**src/rtl/control_unit.sv**
```systemverilog
// control_unit
// Instruction decode stage for the i16 datapath. Decodes the low three bits of
// the opcode plus the raw immediate field into registered ALU / operand-mux
// controls and a formatted XLEN-bit immediate. Every output comes from a flop,
// so latency is exactly one cycle and there is no input-to-output comb path.
//
// Parameters:
//   L      immediate field width (1..XLEN)
//   OP_L   opcode width (>=3, only Opcode[2:0] is decoded)
//   ALU_W  ALUOpcode width (>=2, upper bits driven 0)
//   XLEN   width of ImmediateOut
//
// Ports:
//   clk                 in   clock, rising edge
//   rst                 in   synchronous active-high reset
//   InstrValid          in   Opcode/Immediate carry a valid instruction
//   Opcode              in   instruction opcode [OP_L]
//   Immediate           in   raw immediate field [L]
//   OutValid            out  decoded outputs are valid
//   LoadUpperImmediate  out  writeback source is the LUI immediate
//   ALUOpcode           out  ALU op: 0 mul, 1 div, 2 pass-B, 3 NOP [ALU_W]
//   UseImmediate        out  ALU operand B comes from ImmediateOut
//   RegWrite            out  register file write enable
//   ImmediateOut        out  formatted immediate [XLEN]
//   Illegal             out  valid reserved opcode decoded
//                            (only when CU_ILLEGAL_DETECT_EN is defined)
//
// Build option: define CU_ILLEGAL_DETECT_EN to add the Illegal output. Without
// it, reserved opcodes decode silently as a valid NOP.

module control_unit #(
  parameter int L     = 5,
  parameter int OP_L  = 3,
  parameter int ALU_W = 2,
  parameter int XLEN  = 16
) (
  input  logic              clk,
  input  logic              rst,
  input  logic              InstrValid,
  input  logic [OP_L-1:0]   Opcode,
  input  logic [L-1:0]      Immediate,
  output logic              OutValid,
  output logic              LoadUpperImmediate,
  output logic [ALU_W-1:0]  ALUOpcode,
  output logic              UseImmediate,
  output logic              RegWrite,
  output logic [XLEN-1:0]   ImmediateOut
`ifdef CU_ILLEGAL_DETECT_EN
  ,
  output logic              Illegal
`endif
);

  localparam logic [2:0] OP_MUL  = 3'b111;
  localparam logic [2:0] OP_DIV  = 3'b000;
  localparam logic [2:0] OP_MULI = 3'b001;
  localparam logic [2:0] OP_DIVI = 3'b010;
  localparam logic [2:0] OP_LUI  = 3'b011;

  localparam logic [ALU_W-1:0] ALU_MUL  = ALU_W'(0);
  localparam logic [ALU_W-1:0] ALU_DIV  = ALU_W'(1);
  localparam logic [ALU_W-1:0] ALU_PASS = ALU_W'(2);
  localparam logic [ALU_W-1:0] ALU_NOP  = ALU_W'(3);

  logic [2:0] op3;
  assign op3 = Opcode[2:0];

  // Immediate formats, computed once and selected by the decoder.
  logic signed [L-1:0] imm_s;
  logic [XLEN-1:0]     imm_sext;
  logic [XLEN-1:0]     imm_lui;

  assign imm_s    = Immediate;
  assign imm_sext = XLEN'(imm_s);
  assign imm_lui  = XLEN'(Immediate) << (XLEN - L);

  logic              valid_d,  valid_q;
  logic              lui_d,    lui_q;
  logic [ALU_W-1:0]  aluop_d,  aluop_q;
  logic              useimm_d, useimm_q;
  logic              regwr_d,  regwr_q;
  logic [XLEN-1:0]   imm_d,    imm_q;
  logic              reserved;

  always_comb begin
    valid_d  = 1'b0;
    lui_d    = 1'b0;
    aluop_d  = ALU_NOP;
    useimm_d = 1'b0;
    regwr_d  = 1'b0;
    imm_d    = '0;
    reserved = 1'b0;

    if (InstrValid) begin
      valid_d = 1'b1;
      unique case (op3)
        OP_MUL: begin
          aluop_d = ALU_MUL;
          regwr_d = 1'b1;
        end
        OP_DIV: begin
          aluop_d = ALU_DIV;
          regwr_d = 1'b1;
        end
        OP_MULI: begin
          aluop_d  = ALU_MUL;
          useimm_d = 1'b1;
          regwr_d  = 1'b1;
          imm_d    = imm_sext;
        end
        OP_DIVI: begin
          aluop_d  = ALU_DIV;
          useimm_d = 1'b1;
          regwr_d  = 1'b1;
          imm_d    = imm_sext;
        end
        OP_LUI: begin
          aluop_d  = ALU_PASS;
          useimm_d = 1'b1;
          lui_d    = 1'b1;
          regwr_d  = 1'b1;
          imm_d    = imm_lui;
        end
        default: begin
          // 100/101/110: valid NOP, nothing written back.
          reserved = 1'b1;
        end
      endcase
    end
  end

  always_ff @(posedge clk) begin
    if (rst) begin
      valid_q  <= 1'b0;
      lui_q    <= 1'b0;
      aluop_q  <= ALU_NOP;
      useimm_q <= 1'b0;
      regwr_q  <= 1'b0;
      imm_q    <= '0;
    end else begin
      valid_q  <= valid_d;
      lui_q    <= lui_d;
      aluop_q  <= aluop_d;
      useimm_q <= useimm_d;
      regwr_q  <= regwr_d;
      imm_q    <= imm_d;
    end
  end

  assign OutValid           = valid_q;
  assign LoadUpperImmediate = lui_q;
  assign ALUOpcode          = aluop_q;
  assign UseImmediate       = useimm_q;
  assign RegWrite           = regwr_q;
  assign ImmediateOut       = imm_q;

`ifdef CU_ILLEGAL_DETECT_EN
  logic illegal_d, illegal_q;

  assign illegal_d = reserved;

  always_ff @(posedge clk) begin
    if (rst) illegal_q <= 1'b0;
    else     illegal_q <= illegal_d;
  end

  assign Illegal = illegal_q;
`else
  // Reserved opcodes still produce the NOP decode above; the flag is unused.
  logic unused_reserved;
  assign unused_reserved = reserved;
`endif

endmodule

```
**config.mk**
```make
export PLATFORM = ihp-sg13g2
export DESIGN_NAME = control_unit
export DESIGN_NICKNAME = d
export VERILOG_FILES = /design/src/rtl/control_unit.sv
export SDC_FILE = /design/constraint.sdc
export NUM_CORES = 1
export LEC_CHECK = 0
export BUFFER_PORTS_ARGS = -buffer_cell sg13g2_buf_1
export CAP_MARGIN = 40
export CORE_AREA = 20 20 83 86
export CTS_BUF_LIST = sg13g2_buf_16
export CTS_CLUSTER_SIZE = 7
export DETAILED_ROUTE_END_ITERATION = 10
export DIE_AREA = 0 0 103 106
export PLACE_DENSITY = 0.58
export SLEW_MARGIN = 20
export SYNTH_ARGS = -nofsm -noshare
export SYNTH_HDL_FRONTEND = slang
export SYNTH_SLANG_ARGS = --single-unit
```
**constraint.sdc**
```tcl
create_clock -name clk -period 1.12 [get_ports clk]
set_clock_uncertainty 0.2 [all_clocks]
set_input_delay 0.28 -clock clk [delete_from_list [all_inputs] [get_ports clk]]
set_output_delay 0.28 -clock clk [all_outputs]
set_load 0.005 [all_outputs]
```
==> impl_metrics.csv, run 1 <==
group,metric,value,unit
grt,grt_pass1_wl,3.33,mm
clocking,cts_resized,0,
power,power.density,1000,mW/mm²
drt,vias_per_cell,4.21,
outcome,outcome,"complete, no violations",
finish,fin_util,0.445,
drt,wl_per_cell,20.2,µm
power,pwr-share-clk,0.496,
grt,overflow,0,
grt,grtUsageTotal,0.0316,
power,p_sw,0.000225,W
drt,first_pass_iters,2,
grt,antenna_found_initial,0,
logic_synthesis,ys_warn_count,1,
drt,drt-total-wl,2.09,mm
sta,drv_slew,0,
logic_synthesis,synth_top_area_cell,"dfrbpq_1",
die,initial_core_util,0.311,
die,rows,16,
clocking,holdBufCountCts,0,
clocking,cts.sinks,16,
clocking,cts_setup_buffers,0,
critical_path,worstPathMaxFanout,6,
sta,post-route-min-period,0.949,ns
logic_synthesis,syn_inst,55,
drt,route.detailed.drc,0,
logic_synthesis,ys_types,18,
finish,nFillCells,228,
grt,first_global_vias,472,
hold_path,hp-class,"primary input to flip-flop",
clocking,tritoncts,"done",
clocking,clockRootBuffer,"buf_16",
placed_design,dp_hpwl,1.82,mm
clocking,cts_buffers,5,
critical_path,slowest_delay,0.13,ns
critical_path,crit_slowest_cell,"nor3_2",
sta,relSlewSlack,0.942,
critical_path,critPathKind,"primary input to flip-flop",
critical_path,path_cells,"buf_1, xnor2_1, nor3_2, and2_1",
drt,drtIter0Drc,38,
drt,ant_nets,0,
critical_path,cp_num_buf_inv,1,
finish,areaGrowthSynthToFinish,43.1,%
die,top_level_ports,33,
power,switching_share,0.134,
logic_synthesis,yosys.area.top_type_share,0.668,
power,p_int,0.00146,W
sta,setup_tns,0,ns
logic_synthesis,synthTopCellsByArea,"dfrbpq_1, a21oi_1, and2_1",
die,dieWidth,103,µm
critical_path,start_kind,"primary input",
finish,nNetsFinal,116,
finish,diodes,0,
finish,drive_above_1_share,0.0777,
critical_path,crit_family,"simple AND/OR/NAND/NOR gates",
sta,rsz0062_at_grt,"no",
job,max_cap_violations,0,
grt,grt_max_degree,8,
clocking,cts.clk_slew.worst_paths,0.02,ns
power,ir_worst_vdd,4.37,mV
sta,setup_viol,0,
logic_synthesis,syn_avg_cell_area,21.3,µm²
clocking,cts.path.max_buffers,2,
drt,via_count,434,
die,dieHeight,106,µm
power,seqPwrFrac,0.469,
sta,fmax,1050,MHz
die,coreArea,0.00377,mm²
sta,hold_violations,0,
logic_synthesis,netlist_area,0.00117,mm²
critical_path,crit_cells,4,
clocking,cts.htree.levels,2,
sta,period_share,0.847,
placed_design,numPortBuffers,32,
logic_synthesis,synth_seq_area_share,0.668,
die,dieArea,0.0109,mm²
critical_path,worstPathArrival,0.76,ns
hold_path,hold_depth,2,
critical_path,cp-end-kind,"flip-flop",
power,p_comb_frac,0.035,
logic_synthesis,synth_seq_cells,16,
sta,worst_pin_slew,0.146,ns
sta,drv_fanout,0,
die,taps,0,
placed_design,place.gp.congestion,0.558,
power,power.leakage,141,nW
critical_path,crit_required,0.93,ns
## cell usage in the layout (no fill, tap or decap), types with 2 or more instances in the layout
| cell type | count |
|---|---|
| tiehi | 16 |
| a21oi_1 | 10 |
| buf_1 | 36 |
| nand2_1 | 2 |
| buf_16 | 5 |
| dfrbpq_1 | 16 |
| nor3_1 | 2 |
| and2_1 | 6 |
## sequential cells by signal (all words and copies together) (netlist names)
register,cells
ImmediateOut,10
ALUOpcode,2
OutValid,1
UseImmediate,1
LoadUpperImmediate,1
RegWrite,1
## cells in the mapped netlist
master and number:
buf_8 2, xnor2_1 1, tiehi 1, inv_1 1, a21oi_1 10, nand3_1 1, nor2b_1 1, nand2b_2 1
nand2b_1 1, nor2_1 1, dfrbpq_1 16, nand2_1 2, xor2_1 1, and2_1 6, nor3_2 1, nor3_1 2
buf_1 6, or3_2 1
## through the flow
stage	setup WS, ns	total power (W)	hold WS [ns]	instance area, µm²	cells
6_report	0.171	0.00168	0.106	1680	103
5_1_grt	0.0940	0.00173	0.108	1680	103
4_1_cts	0.171	0.00170	0.0990	1680	103
3_5_place_dp	0.0310	0.000854	0.240	1450	98
3_3_place_gp	0.0474	0.000853	0.246	1450	98
2_1_floorplan	0.136	0.000832	0.139	1280	70
## routing by layer
| layer | up-vias | track usage | wire length (µm) |
|---|---|---|---|
| Metal1 | 271 | - | - |
| Metal2 | 161 | 0.0938 | 1290 |
| Metal3 | 2 | 0.0408 | 780 |
| Metal4 | 0 | 0 | 13 |
| Metal5 | - | 0 | 0 |
## path summary, 6_finish.rpt
kind	from	slack [ns]	to
worst max-delay path	Opcode[1]	0.17	ImmediateOut[3]$_SDFF_PP0_
worst min-delay path	Immediate[2]	0.11	ImmediateOut[2]$_SDFF_PP0_
## power groups by stage
stage	combinational, W	sequential, W	clock, W
2_1_floorplan	0.0000369	0.000795	0
3_3_place_gp	0.0000588	0.000794	0
3_5_place_dp	0.0000601	0.000794	0
4_1_cts	0.0000601	0.000789	0.000849
5_1_grt	0.0000701	0.000790	0.000873
6_report	0.0000592	0.000789	0.000835
## cell families after synthesis
| group | Yosys count | synth area share |
|---|---|---|
| other | 1 | 0.00618 |
| and+or+nand+nor | 17 | 0.142 |
| AOI/OAI and AO/OA | 10 | 0.0773 |
| DFF | 16 | 0.668 |
| xor gates and xnor gates | 2 | 0.0247 |
| buffers and inverters | 9 | 0.0819 |
## layout make-up
cell class / count / area, µm² / area share
flip-flops and latches: 16 / 784 / 0.467
inverters: 1 / 5.44 / 0.00324
tie cells: 16 / 116 / 0.0691
multi-input cells: 29 / 287 / 0.171
clock buffers: 5 / 227 / 0.135
repair buffers: 36 / 261 / 0.156
Power figures use the tool's default switching activity.
==> run 2, diff against run 1 <==
--- a/config.mk
+++ b/config.mk
@@ -5,6 +5,7 @@
 export SDC_FILE = /design/constraint.sdc
 export NUM_CORES = 1
 export LEC_CHECK = 0
+export ABC_AREA = 1
 export BUFFER_PORTS_ARGS = -buffer_cell sg13g2_buf_1
 export CAP_MARGIN = 40
 export CORE_AREA = 20 20 83 86
@@ -12,7 +13,7 @@
 export CTS_CLUSTER_SIZE = 7
 export DETAILED_ROUTE_END_ITERATION = 10
 export DIE_AREA = 0 0 103 106
-export PLACE_DENSITY = 0.58
+export PLACE_DENSITY = 0.56
 export SLEW_MARGIN = 20
 export SYNTH_ARGS = -nofsm -noshare
 export SYNTH_HDL_FRONTEND = slang
==> constraint.sdc (replaced) <==
create_clock -name clk -period 1 [get_ports clk]
set_clock_uncertainty 0.2 [all_clocks]
set_input_delay 0.25 -clock clk [delete_from_list [all_inputs] [get_ports clk]]
set_output_delay 0.25 -clock clk [all_outputs]
set_load 0.005 [all_outputs]
==> run 2 against run 1 <==
Sequential share of layout area fell by 1.3 points. Hold slack got worse by 0.036 ns. First-iteration DRC count fell by 61%. Flip-flop and latch count did not move. Combinational power rose by 9.1%. Die area did not move. Non-clock buffer count rose by 6. Wire length rose by 2.0%. Critical endpoint is now ImmediateOut[13]$_SDFF_PP0_. Largest power group unchanged.
==> impl_metrics.csv, run 2 <==
group,metric,value,unit
outcome,outcome,"complete, no violations",
grt,overflow,0,
placed_design,place_area,0.00148,mm²
power,p_int,0.00164,W
sta,setup_viol,0,
finish,nNetsFinal,128,
die,top_level_ports,33,
grt,grtUsageTotal,0.0308,
die,dieArea,0.0109,mm²
grt,grt_max_degree,8,
drt,vias_per_cell,3.90,
die,rows,16,
clocking,cts.sinks,16,
logic_synthesis,ys_types,13,
die,dieWidth,103,µm
clocking,cts.clk_slew.worst_paths,0.02,ns
grt,first_global_vias,512,
sta,relSlewSlack,0.955,
drt,first_pass_iters,4,
power,pwr-share-clk,0.497,
logic_synthesis,synthTopCellsByArea,"dfrbpq_1, nand2_1, inv_1",
logic_synthesis,synth_seq_area_share,0.709,
placed_design,numPortBuffers,32,
power,power.leakage,138,nW
finish,layout_common_cells,"buf_1, dfrbpq_1, tiehi",
drt,wl_per_cell,18.5,µm
finish,diodes,0,
logic_synthesis,ys_warn_count,1,
finish,areaGrowthSynthToFinish,56.5,%
clocking,cts.path.max_buffers,2,
critical_path,critPathKind,"primary input to flip-flop",
sta,worst_pin_slew,0.112,ns
power,seqPwrFrac,0.469,
grt,metal3_usage,0.0507,
logic_synthesis,synthTopCellsByCount,"dfrbpq_1, nand2_1, inv_1",
critical_path,crit_path_start,"Opcode[2]",
sta,rsz0062_at_grt,"no",
sta,fmax,1050,MHz
sta,drv_slew,0,
finish,fin_area,0.00173,mm²
sta,period_share,0.956,
critical_path,start_kind,"primary input",
sta,setup_tns,0,ns
power,p_sw,0.000250,W
drt,via_count,448,
sta,hold_violations,0,
finish,largest_register_ffs,10,
grt,grtUsagemetal2,0.0763,
logic_synthesis,synth_seq_cells,16,
sta,hold_ws,0.0710,ns
job,max_cap_violations,0,
clocking,clockRootBuffer,"buf_16",
logic_synthesis,syn_inst,59,
critical_path,worstPathMaxFanout,5,
die,taps,0,
critical_path,worstPathArrival,0.77,ns
logic_synthesis,synth_most_common_cell,"dfrbpq_1",
logic_synthesis,syn_avg_cell_area,18.7,µm²
grt,antenna_found_initial,0,
grt,grt_pass1_wl,3.35,mm
clocking,tritoncts,"done",
die,coreArea,0.00377,mm²
placed_design,place.gp.congestion,0.523,
critical_path,crit_required,0.81,ns
grt,globalRoutemetal4Util,0,
drt,ant_nets,0,
finish,mostFrequentLayoutCell,"buf_1",
finish,fin_cells,115,
power,p_comb_frac,0.034,
hold_path,holdCritStartpoint,"rst",
drt,route.detailed.drc,0,
drt,drt-total-wl,2.13,mm
clocking,cts.htree.levels,2,
logic_synthesis,synth_top_area_cell,"dfrbpq_1",
sta,drv_fanout,0,
sta,post-route-min-period,0.956,ns
power,switching_share,0.133,
placed_design,dp_hpwl,1.82,mm
logic_synthesis,synth_top_flop_cell,"dfrbpq_1",
die,dieHeight,106,µm
placed_design,place_inst,109,
hold_path,hp-class,"primary input to flip-flop",
logic_synthesis,yosys.area.top_type_share,0.709,
power,power,0.00189,W
power,power.density,1090,mW/mm²
critical_path,cp-end-kind,"flip-flop",
clocking,cts_buffers,5,
finish,drive_above_1_share,0.130,
grt,top_usage_layer,"Metal2",
die,initial_core_util,0.293,
power,ir_worst_vdd,6.29,mV
logic_synthesis,netlist_area,0.00110,mm²
drt,drtIter0Drc,15,
-- run 2: worst paths after layout --
| path | to | slack, ns | cells after the start |
|---|---|---|---|
| max | ImmediateOut[13]$_SDFF_PP0_ | 0.04 | 6 |
| min | OutValid$_SDFF_PP0_ | 0.07 | 2 |
-- run 2: cell families after synthesis --
| kind of cell | Yosys count | synth area share |
|---|---|---|
| buf+inv | 17 | 0.0969 |
| flops | 16 | 0.709 |
| other cells | 1 | 0.00657 |
| simple gates | 24 | 0.179 |
| compound gates | 1 | 0.00821 |
-- run 2: area by class of cell --
cell class	instances	area, µm²
Sequential cell	16	784
Clock buffer	5	227
Fill cell	232	2040
Timing Repair Buffer	42	321
Inverter	11	63.5
Tie cell	16	116
Multi-Input combinational cell	25	218
-- run 2: power by group through the flow --
| stage | logic [W] | clock network, W | registers [W] |
|---|---|---|---|
| 2_1_floorplan | 0.0000255 | 0 | 0.000891 |
| 3_3_place_gp | 0.0000615 | 0 | 0.000890 |
| 3_5_place_dp | 0.0000627 | 0 | 0.000890 |
| 4_1_cts | 0.0000633 | 0.000954 | 0.000885 |
| 5_1_grt | 0.0000748 | 0.000980 | 0.000886 |
| 6_report | 0.0000646 | 0.000936 | 0.000885 |
-- run 2: per-layer routing --
metal   up-vias  wire, µm
Metal5        -         0
Metal3        0       958
Metal4        0         0
Metal2      167      1170
Metal1      281         -
-- run 2: critical path: stages --
cell and delay (ns):
buf_1 0.07, inv_2 0.03, nor2b_1 0.14, nand4_1 0.13, buf_4 0.12, nand2_1 0.03
-- run 2: what timing repair did --
action / 4_1_cts / 5_1_grt
setup endpoints to repair: 0 / 6
hold buffers: 0 / 0
gates resized for setup: 0 / 3
setup buffers: 0 / 1
-- run 2: stage by stage --
step	worst slack [ns]	utilization
2_1_floorplan	0.0679	-
3_3_place_gp	-0.0676	0.393
3_5_place_dp	-0.0815	0.393
4_1_cts	0.0572	0.453
5_1_grt	0.00581	0.458
6_report	0.0440	0.458
==> run 3, diff against run 2 <==
==> constraint.sdc (replaced) <==
create_clock -name clk -period 1.1 [get_ports clk]
set_clock_uncertainty 0.2 [all_clocks]
set_input_delay 0.275 -clock clk [delete_from_list [all_inputs] [get_ports clk]]
set_output_delay 0.275 -clock clk [all_outputs]
set_load 0.005 [all_outputs]
==> run 3 against run 2 <==
Utilization shrank 1.7 points. Total power shrank 8.9%. Sequential share of layout area grew 1.7 points. Global-route usage is essentially flat. Via count shrank 4.2%. Final cell count shrank 5.2%. Sequential power shrank 9.2%. First-iteration DRC count grew 13%. Wire length grew 0.14%. Critical path type unchanged. Critical endpoint is now ImmediateOut[14]$_SDFF_PP0_.
==> impl_metrics.csv, run 3 (synthesized netlist as in run 2, its figures left out) <==
group,metric,value,unit
grt,grt_pass1_wl,3.28,mm
drt,route.detailed.drc,0,
power,ir_worst_vdd,5.85,mV
job,max_cap_violations,0,
clocking,clockRootBuffer,"buf_16",
clocking,cts_buffers,5,
critical_path,worstPathArrival,0.78,ns
die,dieWidth,103,µm
power,power.density,1030,mW/mm²
power,pwr-share-clk,0.502,
power,power,0.00172,W
die,top_level_ports,33,
hold_path,hold_end,"OutValid$_SDFF_PP0_",
sta,worst_pin_slew,0.113,ns
drt,dr_wl_metal4,0,µm
hold_path,hold_depth,2,
drt,metal2Wirelength,1.17,mm
sta,rsz0062_at_grt,"no",
sta,period_share,0.879,
drt,ant_nets,0,
drt,first_pass_iters,2,
die,dieHeight,106,µm
critical_path,crit_required,0.91,ns
drt,wl_per_cell,19.5,µm
sta,drv_slew,0,
critical_path,cp-end-kind,"flip-flop",
clocking,holdBufCountCts,0,
placed_design,place.gp.congestion,0.523,
finish,areaGrowthSynthToFinish,50.7,%
finish,drive_above_1_share,0.0917,
placed_design,numPortBuffers,32,
clocking,cts_resized,0,
power,p_comb_frac,0.030,
clocking,cts_setup_buffers,0,
clocking,cts.htree.levels,2,
grt,overflow,0,
finish,largest_register_ffs,10,
die,coreArea,0.00377,mm²
die,rows,16,
critical_path,critPathKind,"primary input to flip-flop",
power,power.leakage,141,nW
sta,hold_ws,0.0968,ns
critical_path,worstPathMaxFanout,5,
drt,wl_metal3,955,µm
drt,via_count,429,
sta,relSlewSlack,0.955,
drt,drtIter0Drc,17,
outcome,outcome,"complete, no violations",
grt,grt_max_degree,8,
finish,seq_area,784,µm²
drt,vias_per_cell,3.94,
clocking,cts.sinks,16,
sta,hold_violations,0,
sta,post-route-min-period,0.967,ns
finish,nNetsFinal,122,
finish,multi_input_area,207,µm²
sta,setup_viol,0,
finish,mostFrequentLayoutCell,"buf_1",
sta,drv_fanout,0,
grt,first_global_vias,471,
finish,diodes,0,
critical_path,start_kind,"primary input",
clocking,cts.path.max_buffers,2,
power,p_sw,0.000236,W
clocking,cts.clk_slew.worst_paths,0.02,ns
die,initial_core_util,0.293,
clocking,tritoncts,"done",
finish,fin_util,0.441,
die,dieArea,0.0109,mm²
grt,grtUsageTotal,0.0311,
sta,fmax,1030,MHz
grt,antenna_found_initial,0,
finish,nFillCells,236,
drt,drt-total-wl,2.13,mm
finish,layout_common_cells,"buf_1, dfrbpq_1, tiehi",
die,taps,0,
power,switching_share,0.137,
power,p_int,0.00148,W
hold_path,holdCritStartpoint,"rst",
power,seqPwrFrac,0.468,
hold_path,hp-class,"primary input to flip-flop",
placed_design,dp_hpwl,1.82,mm
run 3: final cells by class:
type / instances / share of cell area
Tie cell: 16 / 0.0697
Clock buffer: 5 / 0.136
Multi-Input combinational cell: 25 / 0.124
Inverter: 11 / 0.0381
Sequential cell: 16 / 0.471
Timing Repair Buffer: 36 / 0.161
run 3: worst max path at each step:
stage	cells after the start	start	slack (ns)	to
final	7	Opcode[0]	0.13	ImmediateOut[14]$_SDFF_PP0_
after global routing	7	Opcode[0]	0.004	ImmediateOut[14]$_SDFF_PP0_
after CTS	7	Opcode[0]	0.13	ImmediateOut[12]$_SDFF_PP0_
after detailed placement	7	Opcode[0]	-0.01	ImmediateOut[11]$_SDFF_PP0_
after global placement	7	Opcode[0]	-0.02	ImmediateOut[14]$_SDFF_PP0_
after floorplan	4	Opcode[2]	0.14	ImmediateOut[11]$_SDFF_PP0_
run 3: critical path, stage by stage:
cell     delay [ns]
buf_1          0.08
nand2_1        0.09
nor2_1         0.07
inv_1          0.06
nor2b_2        0.10
nand2_1        0.07
nand2_1        0.04
run 3: per-layer routing:
| metal | vias to the layer above | GRT usage | part of all wire |
|---|---|---|---|
| Metal5 | - | 0 | 0 |
| Metal4 | 0 | 0 | 0 |
| Metal3 | 0 | 0.0454 | 0.45 |
| Metal2 | 160 | 0.0851 | 0.55 |
| Metal1 | 269 | - | - |
run 3: power groups by stage:
stage / Clock [W] / Sequential [W] / Combinational, W
6_report: 0.000863 / 0.000804 / 0.0000520
5_1_grt: 0.000897 / 0.000805 / 0.0000618
4_1_cts: 0.000875 / 0.000804 / 0.0000531
3_5_place_dp: 0 / 0.000809 / 0.0000530
3_3_place_gp: 0 / 0.000809 / 0.0000519
2_1_floorplan: 0 / 0.000810 / 0.0000232
run 3: through the flow:
step | setup slack, ns | instances | cell area, µm² | TNS (ns)
floorplan | 0.143 | 74 | 1210 | 0
global placement | -0.0167 | 104 | 1440 | -0.0539
detailed placement | -0.0131 | 104 | 1440 | -0.0328
CTS | 0.126 | 109 | 1670 | 0
global route | 0.00414 | 109 | 1670 | 0
finish | 0.133 | 109 | 1670 | 0
